The PDK used here is ASAP7 with modified .lib files: the timing, capacitance and power values were changed, while the .lef, .gds and wire RC files are unchanged. All results below are for the modified .lib, and differ from what the original PDK gives.

==> src/rtl/fetch_stage_if.sv <==
// ============================================================================
// Module   : fetch_stage_if
// Purpose  : Instruction-memory request/ready handshake between IF and imem.
// Revision : 1.0
// ============================================================================
`default_nettype none

interface fetch_stage_if;
    logic        imem_req;
    logic [15:0] imem_addr;
    logic [15:0] imem_rdata;
    logic        imem_ready;

    modport master (
        output imem_req,
        output imem_addr,
        input  imem_rdata,
        input  imem_ready
    );

    modport slave (
        input  imem_req,
        input  imem_addr,
        output imem_rdata,
        output imem_ready
    );
endinterface

`default_nettype wire

==> src/rtl/fetch_stage.sv <==
// ============================================================================
// Module   : fetch_stage
// Purpose  : IF stage - PC, imem handshake, IF/ID register, HLT detection.
//            Define FETCH_STATS_EN to add fetch_count/flush_count outputs.
// Revision : 1.0
// ============================================================================
`default_nettype none

module fetch_stage #(
    parameter logic [15:0] RESET_PC  = 16'h0000,
    parameter logic [15:0] NOP_INSTR = 16'h0000
) (
    input  wire logic        clk,
    input  wire logic        rst,
    input  wire logic        stall,
    input  wire logic        redirect,
    input  wire logic [15:0] redirect_pc,
    fetch_stage_if.master    imem,
    output logic      [15:0] if_id_instr,
    output logic      [15:0] if_id_pc_plus2,
    output logic             if_id_valid,
`ifdef FETCH_STATS_EN
    output logic      [15:0] fetch_count,
    output logic      [15:0] flush_count,
`endif
    output logic             halted
);

    typedef enum logic [0:0] {
        ST_FETCH = 1'b0,
        ST_HALT  = 1'b1
    } state_t;

    state_t      state_q, state_d;
    logic [15:0] pc_q, pc_d;
    logic [15:0] instr_q, instr_d;
    logic [15:0] pc2_q, pc2_d;
    logic        valid_q, valid_d;
    logic        halted_q, halted_d;
    logic        hold_valid_q, hold_valid_d;
    logic [15:0] hold_instr_q, hold_instr_d;
    logic [15:0] hold_pc2_q, hold_pc2_d;
    logic        drop_pending_q, drop_pending_d;
    logic [15:0] target_q, target_d;

    logic        req;
    logic [15:0] pc_plus2;

    // The hold buffer owns the next IF/ID slot, so no new fetch while it is full.
    assign req            = (state_q == ST_FETCH) && !hold_valid_q;
    assign pc_plus2       = pc_q + 16'd2;
    assign imem.imem_req  = req;
    assign imem.imem_addr = pc_q;

    assign if_id_instr    = instr_q;
    assign if_id_pc_plus2 = pc2_q;
    assign if_id_valid    = valid_q;
    assign halted         = halted_q;

    always_comb begin
        state_d        = state_q;
        pc_d           = pc_q;
        instr_d        = instr_q;
        pc2_d          = pc2_q;
        valid_d        = valid_q;
        halted_d       = halted_q;
        hold_valid_d   = hold_valid_q;
        hold_instr_d   = hold_instr_q;
        hold_pc2_d     = hold_pc2_q;
        drop_pending_d = drop_pending_q;
        target_d       = target_q;

        if (redirect) begin
            instr_d      = NOP_INSTR;
            pc2_d        = 16'h0000;
            valid_d      = 1'b0;
            hold_valid_d = 1'b0;
            state_d      = ST_FETCH;
            halted_d     = 1'b0;
            // An in-flight request cannot be withdrawn; its response is dropped later.
            if (!req || imem.imem_ready) begin
                pc_d           = redirect_pc;
                drop_pending_d = 1'b0;
            end else begin
                target_d       = redirect_pc;
                drop_pending_d = 1'b1;
            end
        end else if (state_q == ST_FETCH) begin
            if (drop_pending_q) begin
                if (imem.imem_ready) begin
                    pc_d           = target_q;
                    drop_pending_d = 1'b0;
                end
            end else if (hold_valid_q) begin
                if (!stall) begin
                    instr_d      = hold_instr_q;
                    pc2_d        = hold_pc2_q;
                    valid_d      = 1'b1;
                    hold_valid_d = 1'b0;
                    if (hold_instr_q[15:12] == 4'hF) begin
                        state_d  = ST_HALT;
                        halted_d = 1'b1;
                    end
                end
            end else if (imem.imem_ready) begin
                pc_d = pc_plus2;
                if (!stall) begin
                    instr_d = imem.imem_rdata;
                    pc2_d   = pc_plus2;
                    valid_d = 1'b1;
                    if (imem.imem_rdata[15:12] == 4'hF) begin
                        state_d  = ST_HALT;
                        halted_d = 1'b1;
                    end
                end else begin
                    hold_instr_d = imem.imem_rdata;
                    hold_pc2_d   = pc_plus2;
                    hold_valid_d = 1'b1;
                end
            end
        end
    end

    always_ff @(posedge clk) begin
        if (rst) begin
            state_q        <= ST_FETCH;
            pc_q           <= RESET_PC;
            instr_q        <= NOP_INSTR;
            pc2_q          <= 16'h0000;
            valid_q        <= 1'b0;
            halted_q       <= 1'b0;
            hold_valid_q   <= 1'b0;
            hold_instr_q   <= NOP_INSTR;
            hold_pc2_q     <= 16'h0000;
            drop_pending_q <= 1'b0;
            target_q       <= 16'h0000;
        end else begin
            state_q        <= state_d;
            pc_q           <= pc_d;
            instr_q        <= instr_d;
            pc2_q          <= pc2_d;
            valid_q        <= valid_d;
            halted_q       <= halted_d;
            hold_valid_q   <= hold_valid_d;
            hold_instr_q   <= hold_instr_d;
            hold_pc2_q     <= hold_pc2_d;
            drop_pending_q <= drop_pending_d;
            target_q       <= target_d;
        end
    end

`ifdef FETCH_STATS_EN
    logic [15:0] fetch_count_q, fetch_count_d;
    logic [15:0] flush_count_q, flush_count_d;
    logic        fetch_evt;
    logic        flush_evt;

    assign fetch_evt = !redirect && (state_q == ST_FETCH) && !drop_pending_q
                       && !hold_valid_q && imem.imem_ready;
    assign flush_evt = redirect && (valid_q || hold_valid_q);

    always_comb begin
        fetch_count_d = fetch_count_q;
        flush_count_d = flush_count_q;
        if (fetch_evt && (fetch_count_q != 16'hFFFF)) fetch_count_d = fetch_count_q + 16'd1;
        if (flush_evt && (flush_count_q != 16'hFFFF)) flush_count_d = flush_count_q + 16'd1;
    end

    always_ff @(posedge clk) begin
        if (rst) begin
            fetch_count_q <= 16'h0000;
            flush_count_q <= 16'h0000;
        end else begin
            fetch_count_q <= fetch_count_d;
            flush_count_q <= flush_count_d;
        end
    end

    assign fetch_count = fetch_count_q;
    assign flush_count = flush_count_q;
`endif

endmodule

`default_nettype wire

==> src/flat_wrapper.sv <==
// flat-port wrapper written by rule: the top's interface ports become plain ports
module fetch_stage_flat 
#(
    parameter logic [15:0] RESET_PC  = 16'h0000,
    parameter logic [15:0] NOP_INSTR = 16'h0000
)
  (clk, rst, stall, redirect, redirect_pc, if_id_instr, if_id_pc_plus2, if_id_valid, halted, imem_imem_req, imem_imem_addr, imem_imem_rdata, imem_imem_ready);
  fetch_stage_if imem_i ();
  input  wire logic clk;
  input  wire logic rst;
  input  wire logic stall;
  input  wire logic redirect;
  input  wire logic [15:0] redirect_pc;
  output logic      [15:0] if_id_instr;
  output logic      [15:0] if_id_pc_plus2;
  output logic if_id_valid;
  output logic halted;
  output wire logic [$bits(imem_i.imem_req)-1:0] imem_imem_req;
  output wire logic [$bits(imem_i.imem_addr)-1:0] imem_imem_addr;
  input wire logic [$bits(imem_i.imem_rdata)-1:0] imem_imem_rdata;
  input wire logic [$bits(imem_i.imem_ready)-1:0] imem_imem_ready;
  assign imem_imem_req = imem_i.imem_req;
  assign imem_imem_addr = imem_i.imem_addr;
  assign imem_i.imem_rdata = imem_imem_rdata;
  assign imem_i.imem_ready = imem_imem_ready;
  fetch_stage #(.RESET_PC(RESET_PC), .NOP_INSTR(NOP_INSTR)) u_core (.clk(clk), .rst(rst), .stall(stall), .redirect(redirect), .redirect_pc(redirect_pc), .imem(imem_i), .if_id_instr(if_id_instr), .if_id_pc_plus2(if_id_pc_plus2), .if_id_valid(if_id_valid), .halted(halted));
endmodule
==> config.mk <==
export PLATFORM = asap7
export DESIGN_NAME = fetch_stage_flat
export DESIGN_NICKNAME = d
export VERILOG_FILES = /design/src/rtl/fetch_stage_if.sv /design/src/rtl/fetch_stage.sv /design/src/flat_wrapper.sv
export SDC_FILE = /design/constraint.sdc
export NUM_CORES = 1
export LEC_CHECK = 0
export ABC_AREA = 1
export ABC_CLOCK_PERIOD_IN_PS = 450
export BUFFER_PORTS_ARGS = -buffer_cell BUFx2_ASAP7_75t_R
export CORE_MARGIN = 0.75
export CORE_UTILIZATION = 35
export CORNER = WC
export CTS_BUF_LIST = BUFx8_ASAP7_75t_R
export CTS_CLUSTER_SIZE = 30
export DETAILED_ROUTE_END_ITERATION = 7
export GPL_ROUTABILITY_DRIVEN = 0
export PLACE_DENSITY = 0.67
export SYNTH_ARGS = -nofsm -noshare
export SYNTH_HDL_FRONTEND = slang
export SYNTH_SLANG_ARGS = --single-unit
export WC_NLDM_LIB_FILES = /design/modified/asap7sc7p5t_AO_RVT_SS_nldm_211120.lib /design/modified/asap7sc7p5t_INVBUF_RVT_SS_nldm_220122.lib /design/modified/asap7sc7p5t_OA_RVT_SS_nldm_211120.lib /design/modified/asap7sc7p5t_SIMPLE_RVT_SS_nldm_211120.lib /design/modified/asap7sc7p5t_SEQ_RVT_SS_nldm_220123.lib
==> constraint.sdc <==
# times in ps, capacitances in fF
create_clock -name clk -period 450 [get_ports clk]
set_input_delay 22.5 -clock clk [delete_from_list [all_inputs] [get_ports clk]]
set_output_delay 22.5 -clock clk [all_outputs]
set_load 0.5 [all_outputs]
==> asap7_excerpts/config.mk <==
# From asap7/config.mk (excerpt)
# The design's config.mk overrides what is set with ?=.
export DONT_USE_CELLS          = *x1p*_ASAP7* *xp*_ASAP7*
export DONT_USE_CELLS          += SDF* ICG*
export PLACE_DENSITY ?= 0.60
export MIN_ROUTING_LAYER       ?= M2
export MIN_CLK_ROUTING_LAYER   ?= M4
export MAX_ROUTING_LAYER       ?= M7
==> asap7_excerpts/tech.lef <==
# From asap7/lef/asap7_tech_1x_201209.lef (excerpt)
LAYER M2
  TYPE ROUTING ;
  DIRECTION HORIZONTAL ;
  WIDTH 0.018 ;
  PITCH 0.045 0.036 ;
END M2
LAYER M3
  TYPE ROUTING ;
  DIRECTION VERTICAL ;
  PITCH 0.036 ;
  WIDTH 0.018 ;
END M3
LAYER M4
  TYPE ROUTING ;
  DIRECTION HORIZONTAL ;
  PITCH 0.048 ;
  WIDTH 0.024 ;
END M4
LAYER M5
  TYPE ROUTING ;
  DIRECTION VERTICAL ;
  PITCH 0.048 ;
  WIDTH 0.024 ;
END M5
LAYER M6
  TYPE ROUTING ;
  DIRECTION HORIZONTAL ;
  PITCH 0.064 ;
  WIDTH 0.032 ;
END M6
LAYER M7
  TYPE ROUTING ;
  DIRECTION VERTICAL ;
  PITCH 0.064 ;
  WIDTH 0.032 ;
  TYPE ROUTING ;
  DIRECTION VERTICAL ;
END M7
# From asap7/lef/asap7sc7p5t_28_R_1x_220121a.lef (excerpt)
SITE asap7sc7p5t
  CLASS CORE ;
  SIZE 0.054 BY 0.270 ;
END asap7sc7p5t
==> asap7_excerpts/setRC.tcl <==
# From asap7/setRC.tcl (excerpt)
# kohm/um and fF/um, for estimates until the routed wires are extracted.
set_layer_rc -layer M2 -resistance 4.62311E-02 -capacitance 1.84542E-01
set_layer_rc -layer M3 -resistance 3.63251E-02 -capacitance 1.53955E-01
set_layer_rc -layer M4 -resistance 2.03083E-02 -capacitance 1.89434E-01
set_layer_rc -layer M5 -resistance 1.93005E-02 -capacitance 1.71593E-01
set_layer_rc -layer M6 -resistance 1.18619E-02 -capacitance 1.76146E-01
set_layer_rc -layer M7 -resistance 1.25311E-02 -capacitance 1.47030E-01
set_wire_rc -signal -resistance 3.23151E-02 -capacitance 1.73323E-01
set_wire_rc -clock -resistance 5.13971E-02 -capacitance 1.44549E-01
==> asap7_excerpts/modified/cells.lib <==
/* Modified .lib (not the original ASAP7 values) */
/* An excerpt, not the whole library; the values are the modified ones that the flow read. Cells:
   for some kinds of gate, the type with the most total area after synthesis of the first run. It
   also covers part of the worst setup path after synthesis of the first run. Delay tables are given
   for some arcs of that path, cut to the rows and columns near its slews and loads. Of an arc's
   conditions, only those that set its delay on the path are kept. Further tables are examples, with
   their first few index points only. Units and nominal conditions, the same in each file, are given
   once. Other cells, attributes and tables are omitted. */
/* /design/modified/asap7sc7p5t_AO_RVT_SS_nldm_211120.lib (modified) */
library (asap7sc7p5t_AO_RVT_SS_nldm_211120) {
  delay_model : table_lookup;
  capacitive_load_unit (1,ff);
  leakage_power_unit : "1pW";
  time_unit : "1ps";
  voltage_unit : "1V";
  nom_voltage : 0.63;
  lu_table_template (delay_template_7x7_x1) {
    variable_1 : input_net_transition;
    variable_2 : total_output_net_capacitance;
  }
  power_lut_template (power_template_7x7_x1) {
    variable_1 : input_transition_time;
    variable_2 : total_output_net_capacitance;
  }
  cell (AOI21x1_ASAP7_75t_R) {
    area : 0.11664;
    leakage_power () {
      value : 1609.81;
    }
    pin (Y) {
      direction : output;
      function : "(!A1 * !B) + (!A2 * !B)";
      timing () {
        related_pin : "B";
        timing_sense : negative_unate;
        timing_type : combinational;
        when : "(A1 * !A2)";
        cell_rise (delay_template_7x7_x1) {
          index_1 ("10, 20, 40, 80");
          index_2 ("0.36, 0.72");
          values ( \
            "13.8938, 16.3205", \
            "16.8957, 19.2844", \
            "21.1963, 24.349", \
            "26.5176, 30.7901" \
          );
        }
      }
      internal_power () {
        related_pin : "B";
        when : "(!A1 * !A2)";
        rise_power (power_template_7x7_x1) {
          index_1 ("5, 10, 20");
          index_2 ("0.36, 0.72");
          values ( \
            "0.226737, 0.229513", \
            "0.222829, 0.224302", \
            "0.218319, 0.219769" \
          );
        }
      }
    }
    pin (A1) {
      direction : input;
      capacitance : 0.761793;
    }
    pin (A2) {
      direction : input;
      capacitance : 0.65516;
    }
    pin (B) {
      direction : input;
      capacitance : 0.789099;
    }
  }
}
/* /design/modified/asap7sc7p5t_INVBUF_RVT_SS_nldm_220122.lib (modified) */
library (asap7sc7p5t_INVBUF_RVT_SS_nldm_211120) {
  lu_table_template (delay_template_7x7_x1) {
    variable_1 : input_net_transition;
    variable_2 : total_output_net_capacitance;
  }
  cell (BUFx2_ASAP7_75t_R) {
    area : 0.0729;
    leakage_power () {
      value : 1885.9;
    }
    pin (Y) {
      direction : output;
      function : "A";
    }
    pin (A) {
      direction : input;
      capacitance : 0.38494;
    }
  }
  cell (BUFx6f_ASAP7_75t_R) {
    area : 0.1458;
    pin (Y) {
      direction : output;
      function : "A";
      timing () {
        related_pin : "A";
        timing_sense : positive_unate;
        timing_type : combinational;
        cell_rise (delay_template_7x7_x1) {
          index_1 ("40, 80");
          index_2 ("5.76, 11.52");
          values ( \
            "27.3087, 32.3784", \
            "34.4175, 39.5592" \
          );
        }
      }
    }
    pin (A) {
      direction : input;
      capacitance : 0.850622;
    }
  }
  cell (INVx1_ASAP7_75t_R) {
    area : 0.04374;
    leakage_power () {
      value : 1046.59;
    }
    pin (Y) {
      direction : output;
      function : "!A";
      timing () {
        related_pin : "A";
        timing_sense : negative_unate;
        timing_type : combinational;
        cell_rise (delay_template_7x7_x1) {
          index_1 ("40, 80, 160");
          index_2 ("1.44, 2.88");
          values ( \
            "16.6322, 22.8816", \
            "22.3209, 30.9529", \
            "29.6738, 41.7351" \
          );
        }
      }
    }
    pin (A) {
      direction : input;
      capacitance : 0.567191;
    }
  }
}
/* /design/modified/asap7sc7p5t_OA_RVT_SS_nldm_211120.lib (modified) */
library (asap7sc7p5t_OA_RVT_SS_nldm_211120) {
  lu_table_template (delay_template_7x7_x1) {
    variable_1 : input_net_transition;
    variable_2 : total_output_net_capacitance;
  }
  power_lut_template (power_template_7x7_x1) {
    variable_1 : input_transition_time;
    variable_2 : total_output_net_capacitance;
  }
  cell (OA21x2_ASAP7_75t_R) {
    area : 0.10206;
    leakage_power () {
      value : 1921.67;
    }
    pin (Y) {
      direction : output;
      function : "(A1 * B) + (A2 * B)";
      internal_power () {
        related_pin : "B";
        when : "(!A1 * A2)";
        rise_power (power_template_7x7_x1) {
          index_1 ("5, 10");
          index_2 ("1.44, 2.88");
          values ( \
            "0.150043, 0.156634", \
            "0.147944, 0.154303" \
          );
        }
      }
    }
    pin (A1) {
      direction : input;
      capacitance : 0.405274;
    }
    pin (A2) {
      direction : input;
      capacitance : 0.42891;
    }
    pin (B) {
      direction : input;
      capacitance : 0.41997;
    }
  }
  cell (OAI21x1_ASAP7_75t_R) {
    area : 0.11664;
    pin (Y) {
      direction : output;
      function : "(!A1 * !A2) + (!B)";
      timing () {
        related_pin : "A2";
        timing_sense : negative_unate;
        timing_type : combinational;
        cell_fall (delay_template_7x7_x1) {
          index_1 ("10, 20");
          index_2 ("0.72, 1.44, 2.88");
          values ( \
            "11.4928, 14.4687, 20.3388", \
            "13.8761, 16.9725, 22.8149" \
          );
        }
      }
    }
    pin (A1) {
      direction : input;
      capacitance : 0.81231;
    }
    pin (A2) {
      direction : input;
      capacitance : 0.69075;
    }
    pin (B) {
      direction : input;
      capacitance : 0.922372;
    }
  }
}
/* /design/modified/asap7sc7p5t_SIMPLE_RVT_SS_nldm_211120.lib (modified) */
library (asap7sc7p5t_SIMPLE_RVT_SS_nldm_211120) {
  lu_table_template (delay_template_7x7_x1) {
    variable_1 : input_net_transition;
    variable_2 : total_output_net_capacitance;
  }
  cell (AND4x1_ASAP7_75t_R) {
    area : 0.10206;
    leakage_power () {
      value : 1673.91;
    }
    pin (Y) {
      direction : output;
      function : "(A * B * C * D)";
      timing () {
        related_pin : "A";
        timing_sense : positive_unate;
        timing_type : combinational;
        cell_rise (delay_template_7x7_x1) {
          index_1 ("5, 10, 20");
          index_2 ("0.72, 1.44, 2.88");
          values ( \
            "45.4519, 53.0088, 65.8324", \
            "46.6566, 54.1865, 66.9145", \
            "49.379, 56.9155, 69.6611" \
          );
        }
      }
    }
    pin (A) {
      direction : input;
      capacitance : 0.564122;
    }
    pin (B) {
      direction : input;
      capacitance : 0.52116;
    }
    pin (C) {
      direction : input;
      capacitance : 0.517455;
    }
    pin (D) {
      direction : input;
      capacitance : 0.537011;
    }
  }
  cell (NAND2x1_ASAP7_75t_R) {
    area : 0.08748;
    leakage_power () {
      value : 1132.09;
    }
    pin (Y) {
      direction : output;
      function : "(!A) + (!B)";
    }
    pin (A) {
      direction : input;
      capacitance : 0.804662;
    }
    pin (B) {
      direction : input;
      capacitance : 0.804266;
    }
  }
  cell (NAND2x2_ASAP7_75t_R) {
    area : 0.1458;
    pin (Y) {
      direction : output;
      function : "(!A) + (!B)";
      timing () {
        related_pin : "A";
        timing_sense : negative_unate;
        timing_type : combinational;
        cell_fall (delay_template_7x7_x1) {
          index_1 ("40, 80, 160");
          index_2 ("1.44, 2.88");
          values ( \
            "19.3538, 23.8301", \
            "24.5887, 30.4313", \
            "30.4702, 38.8258" \
          );
        }
      }
    }
    pin (A) {
      direction : input;
      capacitance : 1.55836;
    }
    pin (B) {
      direction : input;
      capacitance : 1.66253;
    }
  }
  cell (NOR2x1_ASAP7_75t_R) {
    area : 0.08748;
    leakage_power () {
      value : 1798.86;
    }
    pin (Y) {
      direction : output;
      function : "(!A * !B)";
    }
    pin (A) {
      direction : input;
      capacitance : 0.68635;
    }
    pin (B) {
      direction : input;
      capacitance : 0.697627;
    }
  }
  cell (NOR2x2_ASAP7_75t_R) {
    area : 0.1458;
    pin (Y) {
      direction : output;
      function : "(!A * !B)";
      timing () {
        related_pin : "B";
        timing_sense : negative_unate;
        timing_type : combinational;
        cell_rise (delay_template_7x7_x1) {
          index_1 ("20, 40");
          index_2 ("5.76, 11.52");
          values ( \
            "30.5103, 48.7799", \
            "36.7735, 55.1142" \
          );
        }
      }
    }
    pin (A) {
      direction : input;
      capacitance : 1.32139;
    }
    pin (B) {
      direction : input;
      capacitance : 1.40687;
    }
  }
  cell (OR2x2_ASAP7_75t_R) {
    area : 0.08748;
    leakage_power () {
      value : 1368.65;
    }
    pin (Y) {
      direction : output;
      function : "(A) + (B)";
      timing () {
        related_pin : "A";
        timing_sense : positive_unate;
        timing_type : combinational;
        cell_rise (delay_template_7x7_x1) {
          index_1 ("5, 10");
          index_2 ("1.44, 2.88");
          values ( \
            "23.3241, 28.0685", \
            "25.0078, 29.7477" \
          );
        }
      }
    }
    pin (A) {
      direction : input;
      capacitance : 0.468304;
    }
    pin (B) {
      direction : input;
      capacitance : 0.481953;
    }
  }
  cell (XOR2x2_ASAP7_75t_R) {
    area : 0.16038;
    leakage_power () {
      value : 3456.11;
    }
    pin (Y) {
      direction : output;
      function : "(A * !B) + (!A * B)";
      timing () {
        related_pin : "A";
        timing_sense : positive_unate;
        timing_type : combinational;
        when : "!B";
        cell_rise (delay_template_7x7_x1) {
          index_1 ("5, 10, 20");
          index_2 ("1.44, 2.88, 5.76");
          values ( \
            "21.0578, 24.95, 31.6562", \
            "21.9863, 25.8702, 32.5717", \
            "23.5858, 27.4696, 34.1603" \
          );
        }
      }
    }
    pin (A) {
      direction : input;
      capacitance : 0.677804;
    }
    pin (B) {
      direction : input;
      capacitance : 0.720925;
    }
  }
}
/* /design/modified/asap7sc7p5t_SEQ_RVT_SS_nldm_220123.lib (modified) */
library (asap7sc7p5t_SEQ_RVT_SS_nldm_220123) {
  lu_table_template (delay_template_7x7) {
    variable_1 : input_net_transition;
    variable_2 : total_output_net_capacitance;
  }
  power_lut_template (passive_power_template_7x1) {
    variable_1 : input_transition_time;
  }
  cell (DFFHQNx1_ASAP7_75t_R) {
    area : 0.2916;
    leakage_power () {
      value : 2644.52;
    }
    pin (QN) {
      direction : output;
      function : "IQN";
      timing () {
        related_pin : "CLK";
        timing_sense : non_unate;
        timing_type : rising_edge;
        cell_fall (delay_template_7x7) {
          index_1 ("5, 10, 20");
          index_2 ("1.44, 2.88");
          values ( \
            "83.4316, 97.5558", \
            "85.3849, 99.5232", \
            "89.2932, 103.421" \
          );
        }
      }
    }
    pin (CLK) {
      direction : input;
      capacitance : 0.343911;
      internal_power () {
        when : "(!D * !QN)";
        fall_power (passive_power_template_7x1) {
          index_1 ("5, 10");
          values ( \
            "0.667927, 0.664815" \
          );
        }
      }
    }
    pin (D) {
      direction : input;
      capacitance : 0.404039;
    }
    ff (IQN,IQNN) {
      clocked_on : "CLK";
      next_state : "!D";
    }
  }
}
# results with the modified .lib
# --- The excerpt's cells in the synthesized netlist of the first run ---
synth_cell_usage:
  columns: ["lib_cell", "n", "area_um2"]
  rows:
  - ["DFFHQNx1", 101, 29.452]
  - ["OA21x2", 112, 11.431]
  - ["AOI21x1", 71, 8.281]
  - ["BUFx2", 87, 6.342]
  - ["NOR2x1", 57, 4.986]
  - ["INVx1", 96, 4.199]
  - ["OAI21x1", 29, 3.383]
  - ["NAND2x1", 26, 2.274]
  - ["XOR2x2", 9, 1.443]
  - ["NOR2x2", 4, 0.583]
  - ["AND4x1", 3, 0.306]
  - ["NAND2x2", 2, 0.292]
  - ["BUFx6f", 1, 0.146]
  - ["OR2x2", 1, 0.087]
  - ["other types (15)", 82, 8.865]
  - ["all cells", 681, 82.071]

# --- Worst setup path after synthesis of the first run, arc by arc ---
# Ideal clock, no wire load.
synth_path_start:
  path_kind: "reg-to-reg"
  launch_clock_arrival_ps: 0.0
synth_path_arcs:
  columns: ["lib_cell", "pins", "edges", "in_slew_ps", "fanout", "load_fF", "cell_delay_ps", "t_out_ps"]
  rows:
  - ["DFFHQNx1", "CLK->QN", "rise->fall", 0.0, 5, 2.75, 94.3, 94.3]
  - ["INVx1", "A->Y", "fall->rise", 57.9, 3, 2.49, 24.5, 118.8]
  - ["NOR2x1", "A->Y", "rise->fall", 30.6, 1, 1.66, 25.8, 144.6]
  - ["NAND2x2", "B->Y", "fall->rise", 27.5, 10, 5.32, 35.7, 180.4]
  - ["NAND2x2", "A->Y", "rise->fall", 53.2, 3, 2.59, 25.0, 205.4]
  - ["NOR2x2", "B->Y", "fall->rise", 24.8, 10, 7.99, 39.1, 244.5]
  - ["BUFx6f", "A->Y", "rise->rise", 63.4, 10, 7.10, 32.7, 277.1]
  - ["OAI21x1", "A2->Y", "rise->fall", 18.4, 1, 0.79, 13.8, 290.9]
  - ["AOI21x1", "B->Y", "fall->rise", 20.4, 1, 0.40, 17.3, 308.2]
synth_path_end:
  t_arrival_ps: 308.2
  required_ps: 417.8
  path_slack_ps: 109.6

# results with the modified .lib
==> impl_results.md, run 1 <==
- Least-Margin Pin Slew: 193 ps
- Fillers: 1,163
- Sequential share of power: between 50% and 60%
- WP data arrival: 428 ps
- R2r worst-path depth: 8
- Synth top area cells: DFFHQNx1 36%, OA21x2 14%, AOI21x1 10%, BUFx2 7.7%, NOR2x1 6.1%
- Synth Net Count: 718
- Most common cell after layout, fill and taps aside: OA21x2
- Clock buffer count from CTS: 9
- H-tree Lvls: 3
- Post-cts hold buffer count: 20
- Row cnt: 56
- Final setup TNS: 0 ps
- Mean post-synth cell area: around 0.12 um2
- M3 WL post-DR: 693 um
- Clock buffer depth: 2
- # clock sinks: around 100
- Worst Setup EP: u_core.imem.imem_addr[4]
- Crit end category: flip-flop
- Wire length on M4: 105 um
- Area grow syn2layout: 9.79%
- Pwr Total: approximately 630 uW
- Synthesized area: 82.1 um2
- DIE AREA: about 280 um2
- DRT iter0 DRCs: 81
- Clock share of power: between 20 and 30%
- P_leak: a little over 1000 nW
- Routed WL: roughly 1.6 mm
- Starting Density: around 36%
- M2 usage: 17.5%
- Final period util: about 84%
- CTS tree: built
- Finished Cell Area: between 90 and 100 um2
- Distinct cells, synth: 29
- Iteration count of the initial detailed-routing pass: 3
- Area leader, netlist: DFFHQNx1
- Number of max-cap violations: 0
- Worst Skew: approximately 3.7 ps
- Core ar.: around 230 um2
- M4 Usage GRT: between 2 and 2.5%
- Critical path origin: u_core.hold_valid_q
- Final Critical Period: roughly 380 ps
- PD cells: 6950 mW/mm2
- FF+latch count, synth: about 100
- Worst EP required: 499 ps
- Sw Ratio: about a fifth
- Switch Pwr: around 120 uW
- Chip height: between 15 and 20 um
- Finished Layout Cells: about 830
- Post-CTS Setup Bufs: 0
- Status: completed
- Fin. Hold Viols: 0
- Post-DP Area: approximately 86 um2
- Grt M3 use: 12.8%
- Setup CP Type: flip-flop to flip-flop
- Share of cells above drive strength 1: a little under two fifths
- Post-route antenna net violation count: 0
- Critical R2R Launch: u_core.hold_valid_q
- Cell count after placement: about 800
- Hold Crit Class: primary input to flip-flop
- GRT Overall Usage: 7.01%
- ANT cells: 0
- # setup viols final: 0
- Routed vias/inst: between 6 and 7
- Insertion delay to the later sink of the worst-skew pair: around 56 ps
- CP Launch Type: flip-flop
- RSZ-0062 raised after global routing: no
- M2 WL: between 700 and 800 um
- Vias in the first global route: 5,109
- Vias: approximately 5,400
- VDD IR-drop max: between 2000 and 2500 uV
- Sequential area share after synthesis: 35.9%
- Pint: just over 500 uW
- Fmax: 2640 MHz
- Max_slew headroom: between 30 and 40%
- Placed wire-length estimate: between 1 and 1.5 mm
- Fin nets: 754
- Most Crowded Layer GR: M2
- Cells after Synth: just under 700
- First-pass GRT wire length: 2.55 mm
- Die W: around 17 um
- Synth Warn #: 1
- Slack of the worst reg-to-reg path: between 70 and 80 ps
- Logic gate share of total power: between 10% and 20%
- Grt ovf: 0
- Reg clk slew, reported paths: between 20 and 25 ps
- DR WL/cell: 1.87 um
- Post-CTS resize count: 0
- Crit-path max FO: 19
- Largest net degree at the start of global routing: 63
- Port Buffers: 87
- Root Buffer: BUFx8
- Most frequent cells in the layout: 112 x OA21x2, 107 x BUFx2, 100 x DFFHQNx1
- Worst R2R End: u_core.imem.imem_addr[4]
- Yosys top cell area share: around 36%
- Drt drc: 0
- Max Slew Vio Count: 0
- I/O pin cnt: between 80 and 90
metrics by stage:
step	hold WS, ps	util [%]	worst slack [ps]
3_5_place_dp	53.0	37.3	74.9
6_report	6.01	39.0	71.4
5_1_grt	4.74	39.0	56.2
3_3_place_gp	52.1	37.3	79.7
4_1_cts	4.58	39.0	71.1
2_1_floorplan	30.1	-	110
state kept, by name (all words and copies together) (netlist names):
register               flops
u_core.drop_pending_q      1
u_core.if_id_instr        16
u_core.imem.imem_addr     16
u_core.if_id_pc_plus2     16
u_core.halted              1
u_core.hold_pc2_q         16
u_core.if_id_valid         1
u_core.hold_instr_q       16
u_core.state_q             1
u_core.hold_valid_q        1
u_core.target_q           16
cell families (layout without fill, tap and decap cells):
family / Yosys count / in the layout / share of synthesized area [%]
buf+inv: 194 / 235 / 14.5
xor+xnor: 10 / 10 / 1.95
simple gates: 106 / 106 / 12.7
flops: 101 / 101 / 35.9
compound gates: 270 / 270 / 35.0
layout make-up:
class                      instances  area [um2]  share of cell area, %
sequential                       101        29.5                   32.7
tap                              112        3.27                   3.62
inverter                          99        4.42                   4.90
clock inverter                     7       0.919                   1.02
clock buffer                       9        1.57                   1.75
multi-input combinational        386        40.8                   45.2
timing repair buffer             120        9.70                   10.8
cell usage after synthesis:
cell,number
BUFx6f,1
AO22x1,8
XNOR2x2,1
OR2x2,1
OA21x2,112
NAND3x1,1
AOI21x1,71
AOI22x1,2
INVx4,1
NOR3x1,9
BUFx3,5
AO221x1,1
AND3x1,2
AND4x1,3
INVx3,1
OAI21x1,29
OA211x2,2
NOR2x2,4
XOR2x2,9
NAND2x2,2
INVx2,1
OR3x1,1
BUFx2,87
DFFHQNx1,101
BUFx12f,2
NOR2x1,57
AO21x1,45
NAND2x1,26
INVx1,96
per-layer routing:
layer | up-vias | share of wire (%)
M3 | 207 | 45
M6 | 0 | 0
M2 | 2939 | 46
M7 | - | 0
M5 | 0 | 2.9
M1 | 2227 | -
M4 | 50 | 6.7
worst max-delay path, stage by stage, from the launching register on:
cell and delay, ps:
DFFHQNx3 129, INVx4 18, NOR2x2 24, NAND2x2 31, NAND2x2 23, NOR2x2 66
INVx3 37, AOI21x1 25, AOI21x1 15
worst min path at each step:
stage	from	endpoint	cells after the start	slack, ps
floorplan	redirect_pc[6]	u_core.imem.imem_addr[6]	2	30
CTS	imem_imem_rdata[12]	u_core.hold_instr_q[12]	4	5
detailed placement	redirect_pc[8]	u_core.imem.imem_addr[8]	3	53
global placement	redirect_pc[8]	u_core.imem.imem_addr[8]	3	52
finish	imem_imem_rdata[12]	u_core.hold_instr_q[12]	4	6
global route	redirect_pc[1]	u_core.target_q[1]	2	5
power groups by stage:
stage	combinational [mW]	clock [mW]	sequential (mW)
after floorplan	0.0900	0	0.352
after global placement	0.103	0	0.354
after detailed placement	0.104	0	0.354
after CTS	0.108	0.178	0.344
after global routing	0.113	0.185	0.345
final	0.107	0.176	0.344
Note: power is estimated with default switching activity, not from simulation.
==> run 2, diff against run 1 <==
--- a/config.mk
+++ b/config.mk
@@ -5,8 +5,8 @@
 export SDC_FILE = /design/constraint.sdc
 export NUM_CORES = 1
 export LEC_CHECK = 0
-export ABC_AREA = 1
-export ABC_CLOCK_PERIOD_IN_PS = 450
+export ABC_AREA = 0
+export ABC_CLOCK_PERIOD_IN_PS = 320
 export BUFFER_PORTS_ARGS = -buffer_cell BUFx2_ASAP7_75t_R
 export CORE_MARGIN = 0.75
 export CORE_UTILIZATION = 35
@@ -15,7 +15,7 @@
 export CTS_CLUSTER_SIZE = 30
 export DETAILED_ROUTE_END_ITERATION = 7
 export GPL_ROUTABILITY_DRIVEN = 0
-export PLACE_DENSITY = 0.67
+export PLACE_DENSITY = 0.69
 export SYNTH_ARGS = -nofsm -noshare
 export SYNTH_HDL_FRONTEND = slang
 export SYNTH_SLANG_ARGS = --single-unit
==> constraint.sdc (replaced) <==
# times in ps, capacitances in fF
create_clock -name clk -period 320 [get_ports clk]
set_input_delay 16 -clock clk [delete_from_list [all_inputs] [get_ports clk]]
set_output_delay 16 -clock clk [all_outputs]
set_load 0.5 [all_outputs]
# results with the modified .lib
==> impl_results.md, run 2 <==
- Post-route antenna net violation count: 0
- Share of cells above drive strength 1: 50.7%
- Family with the most delay on the worst path: simple AND/OR/NAND/NOR gates
- Fin. Hold Viols: 0
- Setup CP Type: flip-flop to flip-flop
- Mean post-synth cell area: 0.124 um2
- Worst Path Buf+Inv: 1
- M3 WL post-DR: approximately 770 um
- CTS tree: built
- Routed WL: approximately 1.6 mm
- Crit-path max FO: 3
- Area grow syn2layout: 21.8%
- Status: complete, but fails checks
- Number of max-cap violations: 0
- Worst EP required: 355 ps
- Fmax: 2750 MHz
- Pwr Total: 899 uW
- DIE AREA: between 200 and 300 um2
- Critical path depth: 6
- GRT Overall Usage: roughly 7.3%
- Cells after Synth: 626
- Die W: around 16 um
- Worst-path cell chain: OR4x2 -> BUFx6f -> OR3x1 -> OAI21x1 -> AND2x2 -> AO221x1
- # clock sinks: around 100
- Largest net degree at the start of global routing: 34
- Worst Skew: approximately 4.3 ps
- H-tree Lvls: 3
- Clock buffer count from CTS: 9
- Worst Setup EP: u_core.imem.imem_addr[10]
- Synthesized area: just under 80 um2
- Most common cell after layout, fill and taps aside: BUFx2
- Worst R2R End: u_core.imem.imem_addr[10]
- CP Launch Type: flip-flop
- Critical path origin: u_core.imem.imem_addr[1]
- Grt ovf: 0
- Final core utilization: between 40% and 50%
- Synth Net Count: between 600 and 700
- Critical R2R Launch: u_core.imem.imem_addr[1]
- Crit end category: flip-flop
- Wire length on M4: ~140 um
- Iteration count of the initial detailed-routing pass: 4
- Fin nets: approximately 740
- Synth top area cells: DFFHQNx1 38%, OA211x2 12%, BUFx2 10%, NAND2x1 8.8%, AOI211x1 4.9%
- Dpl ws: -54.2 ps
- WP data arrival: roughly 400 ps
- HP Start: redirect_pc[2]
- RSZ-0062 raised after global routing: yes
- VDD IR-drop max: 3180 uV
- PD cells: 9480 mW/mm2
- Post-DP Area: between 80 and 90 um2
- Clock buffer depth: 2
- Sequential area share after synthesis: between 30 and 40%
- First-pass GRT wire length: about 2.5 mm
- Vias in the first global route: between 5,000 and 6,000
- Insertion delay to the later sink of the worst-skew pair: 57 ps
- Fillers: between 1,000 and 1,500
- Max_slew headroom: about two thirds
- Synth Warn #: 1
- Setup ws final: -43.1 ps
- Hold Crit Class: primary input to flip-flop
- Placed wire-length estimate: around 1.1 mm
- Top post-synthesis cells by count: 111 x BUFx2, 101 x DFFHQNx1, 83 x OA211x2
- Yosys top cell area share: 37.8%
- FF+latch count, synth: just over 100
- Drt drc: 0
- Slack of the worst reg-to-reg path: -43 ps
- Most common cell in the netlist: BUFx2
- Primary FF master, synth: DFFHQNx1
- M2 WL: approximately 670 um
- CP max stage delay: slightly above 90 ps
- Failing checks: negative setup slack
- Reg clk slew, reported paths: around 20 ps
- Max Slew Vio Count: 0
- Root Buffer: BUFx8
- Slowest-stage cell, CP: DFFHQNx1
- Row cnt: between 50 and 60
- DRT iter0 DRCs: 50
- Vias: 5,500
- I/O pin cnt: 88
- Port Buffers: 87
- ANT cells: 0
- P_leak: 1210 nW
- FFs w/ async S/R, synth: 0%
- # setup viols final: 76
- Final Critical Period: approximately 360 ps
- Least-Margin Pin Slew: roughly 110 ps
- DR WL/cell: ~2 um
- Final period util: 113%
- Starting Density: a little over a third
- Chip height: 16.4 um
- R2r worst-path depth: 6
- Finished Cell Area: roughly 95 um2
- Area leader, netlist: DFFHQNx1
- Distinct cells, synth: 28
- Core ar.: ~220 um2
- Most frequent cells in the layout: 116 x BUFx2, 100 x DFFHQNx1, 83 x OA211x2
- Routed vias/inst: about 6.7
[run 2: changes by cell type after synthesis, sizes merged, moves of 27 or more]
cell   change
OA211     +81
AO21      -27
OA21      -85
INV       -30
NOR2      -54
AOI21     -61
NAND2     +50
[run 2: routing by layer]
metal	global-route usage, %	up-vias	share of wire, %
M4	2.27	56	8.6
M1	-	2206	-
M6	0	0	0
M7	0	-	0
M5	1.83	0	2.7
M2	18.1	2945	41
M3	13.7	293	48
[run 2: timing repair]
item	4_1_cts	5_1_grt
cloned	2	3
endpoints found under the setup margin	79	97
endpoints found under the hold margin	28	3
hold buffers	26	3
setup buffers	10	2
pin swaps	24	23
resized for setup	12	27
[run 2: power breakdown]
group          switching (mW)  internal (mW)
sequential             0.0102          0.468
combinational          0.0545          0.121
clock                  0.0963          0.148
total                   0.161          0.737
[run 2: logic make-up (layout without fill, tap and decap cells)]
logic type,count (synthesis),in the layout,synth area share [%]
AO/OA/AOI/OAI,184,184,28.5
XOR/XNOR,10,10,2.06
buffers and inverters,186,266,15.1
flip-flops,101,101,37.8
AND/OR/NAND/NOR,145,145,16.6
[run 2: area by class of cell]
cell class	instances	area [um2]	share of cell area, %
clock buffers	9	1.57	1.66
clock inverters	7	0.875	0.922
inverters	69	3.02	3.18
multi-input cells	339	37.9	39.9
flip-flops and latches	101	29.5	31.1
well taps	110	3.21	3.38
repair buffers	181	18.9	19.9
[run 2: how the worst min path moves through the flow]
stage	cells after the start	to	slack (ps)
4_1_cts	2	u_core.hold_instr_q[0]	0.3
3_3_place_gp	3	u_core.imem.imem_addr[5]	51
6_report	2	u_core.target_q[2]	2
3_5_place_dp	3	u_core.imem.imem_addr[0]	51
2_1_floorplan	2	u_core.drop_pending_q	37
5_1_grt	2	u_core.hold_instr_q[13]	0.4
[run 2: through the flow]
stage | hold WS, ps | TNS [ps] | instances
after floorplan | 37.4 | -1940 | 626
after global placement | 51.0 | -1852 | 754
after detailed placement | 51.1 | -1990 | 754
after CTS | 0.306 | -1384 | 808
after global routing | 0.433 | -2347 | 816
final | 1.76 | -1526 | 816
